--- config.mk ---
export PLATFORM = ihp-sg13g2
export DESIGN_NAME = flash_read_arbiter
export DESIGN_NICKNAME = d
export VERILOG_FILES = /design/src/rtl/flash_arb_pkg.sv /design/src/rtl/watchdog_counter.sv /design/src/rtl/flash_read_arbiter.sv
export SDC_FILE = /design/constraint.sdc
export NUM_CORES = 1
export LEC_CHECK = 0
export ABC_AREA = 1
export BUFFER_PORTS_ARGS = -buffer_cell sg13g2_buf_2
export CAP_MARGIN = 25
export CORE_MARGIN = 35
export CORE_UTILIZATION = 50
export DETAILED_ROUTE_END_ITERATION = 8
export PLACE_DENSITY = 0.83
export SLEW_MARGIN = 0
export SYNTH_ARGS = -nofsm -noshare
export SYNTH_HDL_FRONTEND = slang
export SYNTH_SLANG_ARGS = --single-unit
export TNS_END_PERCENT = 1
--- constraint.sdc ---
create_clock -name clk -period 2.2 [get_ports clk]
set_input_delay 0.44 -clock clk [delete_from_list [all_inputs] [get_ports clk]]
set_output_delay 0.44 -clock clk [all_outputs]
set_load 0.03 [all_outputs]
--- src/rtl/flash_arb_pkg.sv ---
// Shared types and client identifiers for the flash read arbiter.
package flash_arb_pkg;

   typedef enum logic [1:0] {
      IDLE      = 2'd0,
      ISSUE     = 2'd1,
      WAIT_DATA = 2'd2
   } arb_state_t;

   typedef logic client_id_t;

   localparam client_id_t CLIENT_AUDIO = 1'b0;
   localparam client_id_t CLIENT_AUX   = 1'b1;

endpackage

--- src/rtl/watchdog_counter.sv ---
// Saturating cycle counter that flags when a flash read has waited too long.
module watchdog_counter #(
   parameter int TIMEOUT_CYCLES = 1023
) (
   input  logic clk,
   input  logic rst,
   input  logic clear,
   input  logic enable,
   output logic tc
);

   localparam int CNT_W = $clog2(TIMEOUT_CYCLES + 1);
   localparam logic [CNT_W-1:0] CNT_MAX = CNT_W'(TIMEOUT_CYCLES);
   localparam logic [CNT_W-1:0] CNT_TC  = CNT_W'(TIMEOUT_CYCLES - 1);

   logic [CNT_W-1:0] wd_cnt;

   // count while enabled, stick at the maximum instead of wrapping
   always_ff @(posedge clk) begin
      if (rst || clear) begin
         wd_cnt <= '0;
      end else if (enable && (wd_cnt != CNT_MAX)) begin
         wd_cnt <= wd_cnt + CNT_W'(1);
      end
   end

   assign tc = (wd_cnt == CNT_TC);

endmodule

--- src/rtl/flash_read_arbiter.sv ---
// Round-robin arbiter sharing one Avalon-MM flash read port between two
// read masters, one read outstanding at a time, with a stuck-read watchdog.
module flash_read_arbiter
   import flash_arb_pkg::*;
#(
   parameter int ADDR_W         = 23,
   parameter int DATA_W         = 32,
   parameter int BE_W           = 4,
   parameter int TIMEOUT_CYCLES = 1023
) (
   input  logic              clk,
   input  logic              rst,
   input  logic              c0_read,
   input  logic [ADDR_W-1:0] c0_address,
   input  logic [BE_W-1:0]   c0_byteenable,
   output logic              c0_waitrequest,
   output logic [DATA_W-1:0] c0_readdata,
   output logic              c0_readdatavalid,
   input  logic              c1_read,
   input  logic [ADDR_W-1:0] c1_address,
   input  logic [BE_W-1:0]   c1_byteenable,
   output logic              c1_waitrequest,
   output logic [DATA_W-1:0] c1_readdata,
   output logic              c1_readdatavalid,
   output logic              flsh_read,
   output logic [ADDR_W-1:0] flsh_address,
   output logic [BE_W-1:0]   flsh_byteenable,
   input  logic              flsh_waitrequest,
   input  logic [DATA_W-1:0] flsh_readdata,
   input  logic              flsh_readdatavalid,
   output logic              timeout_err
);

   arb_state_t        state_q, state_d;
   client_id_t        grant_q, grant_d;
   client_id_t        rr_ptr;
   logic [ADDR_W-1:0] addr_q;
   logic [BE_W-1:0]   be_q;
   logic [DATA_W-1:0] rdata_q;
   logic [1:0]        rvalid_q;
   logic              timeout_q;
   logic              flsh_read_q;
   logic              latch, accept, data_done, forced_done;
   logic              wd_tc;

   watchdog_counter #(
      .TIMEOUT_CYCLES(TIMEOUT_CYCLES)
   ) u_watchdog (
      .clk   (clk),
      .rst   (rst),
      .clear (accept),
      .enable(state_q == WAIT_DATA),
      .tc    (wd_tc)
   );

   // next-state, grant choice and client stall; flash stall passes straight
   // through to the granted client so both see the accept in the same cycle
   always_comb begin
      state_d        = state_q;
      grant_d        = grant_q;
      latch          = 1'b0;
      accept         = 1'b0;
      data_done      = 1'b0;
      forced_done    = 1'b0;
      c0_waitrequest = 1'b1;
      c1_waitrequest = 1'b1;
      case (state_q)
         IDLE: begin
            if (c0_read || c1_read) begin
               latch   = 1'b1;
               state_d = ISSUE;
               if (c0_read && c1_read) grant_d = rr_ptr;
               else                    grant_d = c1_read ? CLIENT_AUX : CLIENT_AUDIO;
            end
         end
         ISSUE: begin
            if (grant_q == CLIENT_AUX) c1_waitrequest = flsh_waitrequest;
            else                       c0_waitrequest = flsh_waitrequest;
            if (!flsh_waitrequest) begin
               accept  = 1'b1;
               state_d = WAIT_DATA;
            end
         end
         WAIT_DATA: begin
            // real data beats the watchdog when both land together
            if (flsh_readdatavalid) begin
               data_done = 1'b1;
               state_d   = IDLE;
            end else if (wd_tc) begin
               forced_done = 1'b1;
               state_d     = IDLE;
            end
         end
         default: state_d = IDLE;
      endcase
   end

   // state, request latch, flash command and completion registers
   always_ff @(posedge clk) begin
      if (rst) begin
         state_q     <= IDLE;
         grant_q     <= CLIENT_AUDIO;
         rr_ptr      <= CLIENT_AUDIO;
         addr_q      <= '0;
         be_q        <= '0;
         rdata_q     <= '0;
         rvalid_q    <= 2'b00;
         timeout_q   <= 1'b0;
         flsh_read_q <= 1'b0;
      end else begin
         state_q   <= state_d;
         grant_q   <= grant_d;
         rvalid_q  <= 2'b00;
         timeout_q <= 1'b0;
         if (latch) begin
            flsh_read_q <= 1'b1;
            addr_q      <= (grant_d == CLIENT_AUX) ? c1_address    : c0_address;
            be_q        <= (grant_d == CLIENT_AUX) ? c1_byteenable : c0_byteenable;
         end
         if (accept) flsh_read_q <= 1'b0;
         if (data_done || forced_done) begin
            rdata_q   <= data_done ? flsh_readdata : '0;
            rvalid_q  <= (grant_q == CLIENT_AUX) ? 2'b10 : 2'b01;
            timeout_q <= forced_done;
            rr_ptr    <= ~grant_q;
         end
      end
   end

   assign flsh_read        = flsh_read_q;
   assign flsh_address     = addr_q;
   assign flsh_byteenable  = be_q;
   assign c0_readdata      = rdata_q;
   assign c1_readdata      = rdata_q;
   assign c0_readdatavalid = rvalid_q[0];
   assign c1_readdatavalid = rvalid_q[1];
   assign timeout_err      = timeout_q;

endmodule
==> results of run 1 <==
worst max-delay path by stage:
stage,to,slack (ns),depth (start not counted)
2_1_floorplan,c0_waitrequest,0.92,2
3_5_place_dp,flsh_address[5],0.66,7
3_3_place_gp,flsh_address[9],0.67,7
6_report,c1_waitrequest,0.69,4
5_1_grt,c1_waitrequest,0.60,4
4_1_cts,c1_waitrequest,0.66,4
state kept, by name, indices dropped and copies added, names as in the netlist:
register and flops:
state_q 2, rvalid_q 2, timeout_err 1, u_watchdog.wd_cnt 10
rr_ptr 1, grant_q 1, flsh_read 1, c0_readdata 32
flsh_address 23, flsh_byteenable 4
worst max-delay path, stage by stage (launching register included):
cell and delay [ns]:
dfrbpq_1 0.21, inv_2 0.05, nor3_1 0.23, nand2_1 0.11, buf_2 0.14
per-stage QoR:
step                      total power [mW]  utilization (%)
final                                 3.32             71.1
after floorplan                       2.26                -
after global placement                2.42             68.1
after detailed placement              2.43             68.1
after global routing                  3.44             71.1
after CTS                             3.34             71.1
power groups by stage:
stage | clock, mW | combinational [mW] | sequential, mW
3_3_place_gp | 0 | 0.389 | 2.03
4_1_cts | 0.927 | 0.398 | 2.02
6_report | 0.907 | 0.396 | 2.02
2_1_floorplan | 0 | 0.169 | 2.10
3_5_place_dp | 0 | 0.396 | 2.04
5_1_grt | 0.984 | 0.434 | 2.02
metal layers:
layer	track usage (%)	up-vias	part of all wire, %
Metal5	0	-	0.069
Metal4	0	2	1.3
Metal3	14.1	55	55
Metal1	-	2038	-
Metal2	15.0	1714	44
placed cells by master, fill, tap and decap left out:
master    netlist  routed
o21ai_1        34      34
nor4_1          2       2
and3_1          1       1
nor3_1          5       5
buf_8           3      16
nor2_2          4       4
tiehi           1      77
inv_2           3       3
nand4_1        14      14
nand2_2         8       8
buf_1          47      39
nor2b_1         2       2
nand2b_1       56      56
nand3_1        28      28
nand2_1        91      91
a21oi_1        54      54
nor3_2          1       1
inv_4           1       1
xnor2_1         3       3
nor2_1         12      12
buf_4           3       1
dfrbpq_1       77      77
inv_1          15      18
buf_2           4     188
nand3b_1        1       1
cells by family (layout without fill, tap and decap cells):
logic type / Yosys count / in the layout / synth area share [%]
compound gates: 88 / 88 / 11.2
xor+xnor: 3 / 3 / 0.609
buf+inv: 76 / 266 / 8.48
flops: 77 / 77 / 52.8
other cells: 1 / 77 / 0.102
simple gates: 225 / 225 / 26.9
final cells by class:
| type | instances | area (µm²) | area share, % |
|---|---|---|---|
| tie cells | 77 | 559 | 5.82 |
| clock buffers | 17 | 392 | 4.08 |
| inverters | 19 | 114 | 1.19 |
| repair buffers | 227 | 1990 | 20.7 |
| clock inverters | 3 | 16.3 | 0.170 |
| flip-flops and latches | 77 | 3770 | 39.3 |
| multi-input cells | 316 | 2760 | 28.8 |
==> results.toml, run 1 <==
[status]
run_status = "finished with violations"
violations = "fanout limit"

[power]
clockPowerShare_pct = 27.3
power_frac_comb_pct = 11.9
leakage_nw = 299
powerDensity_nw_per_um2 = 346
swShare_pct = 19.0
internal_power_mw = 2.69
ir_drop_v = 0.00592
seqPwrFrac_pct = 60.8
power_switching_uw = 633

[clock_tree]
clk_path_buf_depth = 2
cts_root_buf = "buf_4"
cts-resized-gates = 0
hold_buffers = 0
cts_post_setup_buffers_inserted = 0
cts_buffers = 17
cts_tree = "done"
h-tree-depth = 4
clk_latency_ns = 0.33
cts_sinks = 77
path_clk_slew_ns = 0.04

[synth]
ys_ff_latch = 77
synth_flop_cell = "dfrbpq_1"
mappedNetlistArea_um2 = 7150
synth_area_leaders = "dfrbpq_1 (53%), nand2_1 (9.2%), nand2b_1 (7.1%)"
synth_common_cells = "nand2_1 (91), dfrbpq_1 (77), nand2b_1 (56)"
ys_types = 25
yosysMostFrequentCell = "nand2_1"
avgSynthCellArea_um2 = 15.2
synth_top_area_share_pct = 52.8
yosysTopAreaCell = "dfrbpq_1"
ys_seq_area_share_pct = 52.8
synthCells = 470
ys_warn_count = 1

[placed_design]
gp_congestion = 0.610
dpl.hpwl_um = 17500
place_inst = 716
place_area_um2 = 9200
portBuffers = 188
post-place-ws_ns = 0.664

[routing]
drc_errors = 0
route.metal4.wl_um = 273
wl_per_cell_um = 27.5
drt_pass1_iterations = 4
drt-initial-drc-count = 134
drt-metal2-wl_um = 8930
vias_per_cell = 5.18
wl_metal3_um = 11000
routed_wl_um = 20300
ant_nets = 0
num_vias = 3809

[hold_path]
whs_path_depth = 2
hold_path_startpoint = "flsh_readdatavalid"
hold_class = "input pin to flop"
hold_end = "timeout_err"

[timing]
fin_crit_sh_pct = 68.4
worstMarginPinSlew_ns = 0.309
finalClockSkew_ns = 0.00352
fin_crit_ns = 1.51
drv_fanout = 1
max_freq_ghz = 0.664
setup_violations = 0
maxSlewHeadroom_pct = 87.7
fin_tns_setup_ns = 0
rsz0062_at_grt = "false"
slew_violations = 0
hold_viol = 0
setup_ws_ns = 0.695
whs_ns = 0.268

[die]
core-area_um2 = 13500
initial_core_util_pct = 52.9
nWellTaps = 0
row_count = 30
chipHeight_um = 190
io_pins = 189
die_area_um2 = 35900
die_w_um = 190

[setup_path]
arrival_ns = 1.07
r2r_end = "c0_readdata[31]"
timing.rr.start = "u_watchdog.wd_cnt[2]"
required_ns = 1.76
r2r_cells = 7
worst_setup_path_end_kind = "output pin"
crit_path_start_kind = "flop"
critPathKind = "flop to output pin"
cp_max_fo = 4
crit_path_start = "state_q[0]"
rrSetupSlack_ns = 0.84

[final_layout]
drive_above_1_share_pct = 30.2
nets = 827
diodes = 0
syn_to_final_growth_pct = 34.4
fillers = 674
fin_cells = 736
design_area_um2 = 9600

[global_routing]
grt-ovfl-total = 0
grt_max_degree = 17
grt_pass1_wl_um = 28800
antenna_found_initial = 0
grtUsageTotal_pct = 7.28
grt_pass1_vias = 3890

[run]
max-cap-violations = 0
Note: power is estimated with default switching activity, not from simulation.
==> run 2, diff against run 1 <==
- ABC_AREA: 1 -> 0
- CORE_UTILIZATION: 50 -> 49
- PLACE_DENSITY: 0.83 -> 0.82
- clock period: 2.2 -> 1.4 ns (I/O delays scaled with it)
==> results.toml, run 2 <==
[power]
leakage_nw = 310
ir_drop_v = 0.0229
powerDensity_nw_per_um2 = 545

[final_layout]
largest_register_ffs = 32
mostFrequentLayoutCells = "buf_2 (191), inv_1 (96), dfrbpq_1 (77), tiehi (77), o21ai_1 (62)"
post-route-util_pct = 70.1
layout_commonest_cell = "buf_2"
diodes = 0
nets = 805
fin_cells = 714
syn_to_final_growth_pct = 35.2
drive_above_1_share_pct = 30.0

[global_routing]
grt_pass1_vias = 3657
grt_use_metal4_pct = 0.132
antenna_found_initial = 0
grt_max_degree = 17
grt_use_metal2_pct = 15.1
grt_pass1_wl_um = 27700
grt-ovfl-total = 0
grt.busiest_layer = "Metal2"
grtUsageTotal_pct = 7.10
use_metal3_pct = 13.3

[routing]
wl_metal3_um = 10300
ant_nets = 0
drt-initial-drc-count = 149
route.metal4.wl_um = 280
routed_wl_um = 19700
drt_pass1_iterations = 4
num_vias = 3548
drt-metal2-wl_um = 9070
vias_per_cell = 4.97
drc_errors = 0
wl_per_cell_um = 27.5

[timing]
hold_viol = 0
drv_fanout = 1
worstMarginPinSlew_ns = 0.294
fin_tns_setup_ns = 0
fin_crit_ns = 1.31
whs_ns = 0.106
maxSlewHeadroom_pct = 88.3
slew_violations = 0
rsz0062_at_grt = "false"
fin_crit_sh_pct = 93.3
finalClockSkew_ns = 0.00508
max_freq_ghz = 0.765
setup_violations = 0

[die]
initial_core_util_pct = 51.8
nWellTaps = 0
die_w_um = 190
row_count = 30
chipHeight_um = 190
core-area_um2 = 13600
die_area_um2 = 36000
io_pins = 189

[setup_path]
rrSetupSlack_ns = 0.18
cp_max_fo = 5
required_ns = 1.12
arrival_ns = 1.03
critPathKind = "flop to output pin"
crit_path_start_kind = "flop"
worst_setup_path_end_kind = "output pin"

[clock_tree]
clk_latency_ns = 0.33
clk_path_buf_depth = 2
path_clk_slew_ns = 0.03
h-tree-depth = 4
cts_buffers = 17
cts_root_buf = "buf_4"
cts_tree = "done"
cts_sinks = 77

[synth]
ys_ff_latch = 77
ys_seq_area_share_pct = 53.7
synth_common_cells = "inv_1 (93), dfrbpq_1 (77), o21ai_1 (62)"
avgSynthCellArea_um2 = 15.7
mappedNetlistArea_um2 = 7030
yosysTopAreaCell = "dfrbpq_1"
synth_top_area_share_pct = 53.7
ys_types = 26
ys_warn_count = 1
synth_area_leaders = "dfrbpq_1 (54%), o21ai_1 (8.0%), mux2_1 (7.5%)"
synthCells = 448
synth_flop_cell = "dfrbpq_1"
yosysMostFrequentCell = "inv_1"

[placed_design]
portBuffers = 188
dpl.hpwl_um = 16800
gp_congestion = 0.603
place_inst = 693

[status]
run_status = "finished with violations"
violations = "fanout limit"

[hold_path]
hold_class = "input pin to flop"

[run]
max-cap-violations = 0
## run 2: cell count changes after synthesis, moves of 12 or more
cell,delta
inv_1,+78
nand2_1,-57
o21ai_1,+28
nand2b_1,-52
nand4_1,-12
nand3_1,-21
a21oi_1,-18
mux2_1,+29
## run 2: final timing paths
check	startpoint	end	cells past startpoint
setup / recovery	state_q[0]	c1_waitrequest	4
hold / removal	flsh_readdata[7]	c0_readdata[7]	3
setup reg to reg	u_watchdog.wd_cnt[8]	c0_readdata[29]	5
hold reg to reg	flsh_read	flsh_read	2
## run 2: what timing repair did
item / CTS / global route
hold buffers: 0 / 0
setup endpoints to repair: 0 / 2
gates resized for setup: 0 / 3
setup buffers: 0 / 1
## run 2: cells by family (layout without fill, tap and decap cells)
logic type	count (synthesis)	count (layout)	synth area share, %
AO/OA/AOI/OAI	100	100	13.0
buffers and inverters	147	337	13.9
flip-flops	77	77	53.7
multiplexers	29	29	7.49
other	1	77	0.103
AND/OR/NAND/NOR	94	94	11.8
## run 2: final cells by class
class	count	area [µm²]
tie	77	559
inverter	93	506
sequential	77	3770
clock inverter	3	16.3
multi-input combinational	223	2280
timing repair buffer	224	1970
clock buffer	17	392
fill	656	4060
## run 2: through the flow
stage | instance area, µm² | power (mW) | worst slack [ns]
after floorplan | 7580 | 3.54 | 0.369
after global placement | 9070 | 3.76 | 0.221
after detailed placement | 9070 | 3.78 | 0.167
after CTS | 9480 | 5.21 | 0.00902
after global routing | 9500 | 5.35 | 0.00408
final | 9500 | 5.18 | 0.0936
## run 2: metal layers
metal / part of all wire, % / up-vias
Metal1: - / 1911
Metal2: 46 / 1562
Metal3: 52 / 71
Metal4: 1.4 / 4
Metal5: 0.071 / -
## run 2: critical path, cell delays in order, from the launching register on
cell and delay [ns]:
dfrbpq_1 0.22, nor2b_2 0.13, nor2b_2 0.14, nand2_1 0.07
buf_2 0.13
## run 2: power by group
part,total (mW),internal [mW],switching [mW]
clock,1.42,0.866,0.556
sequential,3.16,3.12,0.0448
combinational,0.596,0.241,0.355
==> run 3, diff against run 2 <==
- CORE_ASPECT_RATIO: default -> 1.75
==> results.toml, run 3 (same netlist as run 2, synthesis figures left out) <==
[status]
run_status = "finished with violations"
violations = "fanout limit"

[final_layout]
drive_above_1_share_pct = 31.0
nets = 800
syn_to_final_growth_pct = 40.7
layout_commonest_cell = "buf_2"
fin_cells = 709
mostFrequentLayoutCells = "buf_2 (194), inv_1 (96), dfrbpq_1 (77), tiehi (77), o21ai_1 (62)"
largest_register_ffs = 32
diodes = 0

[die]
initial_core_util_pct = 50.2
nWellTaps = 0
die_area_um2 = 36700
io_pins = 189
row_count = 41
core-area_um2 = 14000
die_w_um = 161
chipHeight_um = 228

[routing]
vias_per_cell = 5.02
routed_wl_um = 19100
drt-initial-drc-count = 234
num_vias = 3560
drc_errors = 0
ant_nets = 0
wl_per_cell_um = 26.9
drt_pass1_iterations = 4

[global_routing]
grt_pass1_wl_um = 27100
grt-ovfl-total = 0
grtUsageTotal_pct = 6.96
antenna_found_initial = 0
grt_pass1_vias = 3529
grt_max_degree = 17

[power]
seqPwrFrac_pct = 51.2
clockPowerShare_pct = 39.0
power_frac_comb_pct = 9.7
powerDensity_nw_per_um2 = 625
internal_power_mw = 5.09
swShare_pct = 17.7
ir_drop_v = 0.00699
leakage_nw = 330
power_switching_mw = 1.10

[setup_path]
cp_cell_sequence = "nor2b_1, nor2b_2, nand2b_1, buf_2"
worst-path-stages = 4
critPathKind = "flop to output pin"
required_ns = 1.12
worst_setup_path_end_kind = "output pin"
slowest_delay_ns = 0.22
worst-path-buf-inv = 1
critPathTopFamily = "simple AND/OR/NAND/NOR gates"
cp_max_fo = 5
critPathSlowestCell = "dfrbpq_1"
rrSetupSlack_ns = 0.11
arrival_ns = 1.03
r2r_cells = 5
crit_path_start_kind = "flop"

[clock_tree]
clk_path_buf_depth = 2
cts-resized-gates = 0
hold_buffers = 0
h-tree-depth = 4
cts_root_buf = "buf_8"
path_clk_slew_ns = 0.03
cts_tree = "done"
cts_post_setup_buffers_inserted = 0
cts_sinks = 77
clk_latency_ns = 0.30
cts_buffers = 17

[timing]
maxSlewHeadroom_pct = 86.1
setup_violations = 0
drv_fanout = 1
fin_crit_sh_pct = 93.7
fin_tns_setup_ns = 0
slew_violations = 0
max_freq_ghz = 0.762
worstMarginPinSlew_ns = 0.348
finalClockSkew_ns = 0.00784
fin_crit_ns = 1.31
rsz0062_at_grt = "false"
hold_viol = 0

[hold_path]
hold_class = "input pin to flop"
whs_path_depth = 3

[placed_design]
place_inst = 689
dpl.hpwl_um = 16600
gp_congestion = 0.628
portBuffers = 188

[run]
max-cap-violations = 0
==> run 3: cell types whose count changed in the layout (fill, tap and decap cells not counted), sizes merged <==
cell / change
buf: -5
==> run 3: final timing paths <==
check	startpoint	end
worst min register to register	flsh_read	flsh_read
worst max register to register	state_q[1]	u_watchdog.wd_cnt[9]
worst min-delay path	flsh_readdata[4]	c0_readdata[4]
worst max-delay path	state_q[0]	c0_waitrequest
==> run 3: power groups by stage <==
stage,Sequential [mW],Combinational [mW],Clock (mW)
after floorplan,3.28,0.258,0
after global placement,3.19,0.586,0
after detailed placement,3.19,0.599,0
after CTS,3.17,0.602,2.46
after global routing,3.18,0.654,2.54
final,3.17,0.602,2.41
==> run 3: through the flow <==
step / cell area, µm² / util, % / setup WS (ns) / total power, mW / hold slack [ns]
2_1_floorplan: 7580 / - / 0.369 / 3.54 / 0.275
5_1_grt: 9880 / 70.7 / 0.0488 / 6.37 / 0.104
4_1_cts: 9880 / 70.6 / 0.0302 / 6.23 / 0.125
3_3_place_gp: 9110 / 65.2 / 0.188 / 3.78 / 0.283
3_5_place_dp: 9110 / 65.2 / 0.136 / 3.79 / 0.298
6_report: 9880 / 70.7 / 0.0880 / 6.18 / 0.146
==> run 3: worst register-to-register path, stage delays in order (launching register included) <==
cell and delay [ns]:
dfrbpq_1 0.23, nand2b_1 0.22, nor4_2 0.35, buf_1 0.17, nand3_1 0.10, a21oi_1 0.09
==> run 3: layout make-up <==
class | instances | area (µm²)
Fill cell | 648 | 4100
Tie cell | 77 | 559
Inverter | 93 | 506
Clock inverter | 3 | 16.3
Multi-Input combinational cell | 223 | 2270
Timing Repair Buffer | 219 | 2010
Clock buffer | 17 | 749
Sequential cell | 77 | 3770
==> run 3: layer usage <==
metal   wire length, µm  track usage [%]  share of wire, %  vias to the layer above
Metal4              471           0.0365               2.5                        0
Metal2             8310             14.6                43                     1563
Metal3            10300             13.2                54                       96
Metal1                -                -                 -                     1901
Metal5                0                0                 0                        -
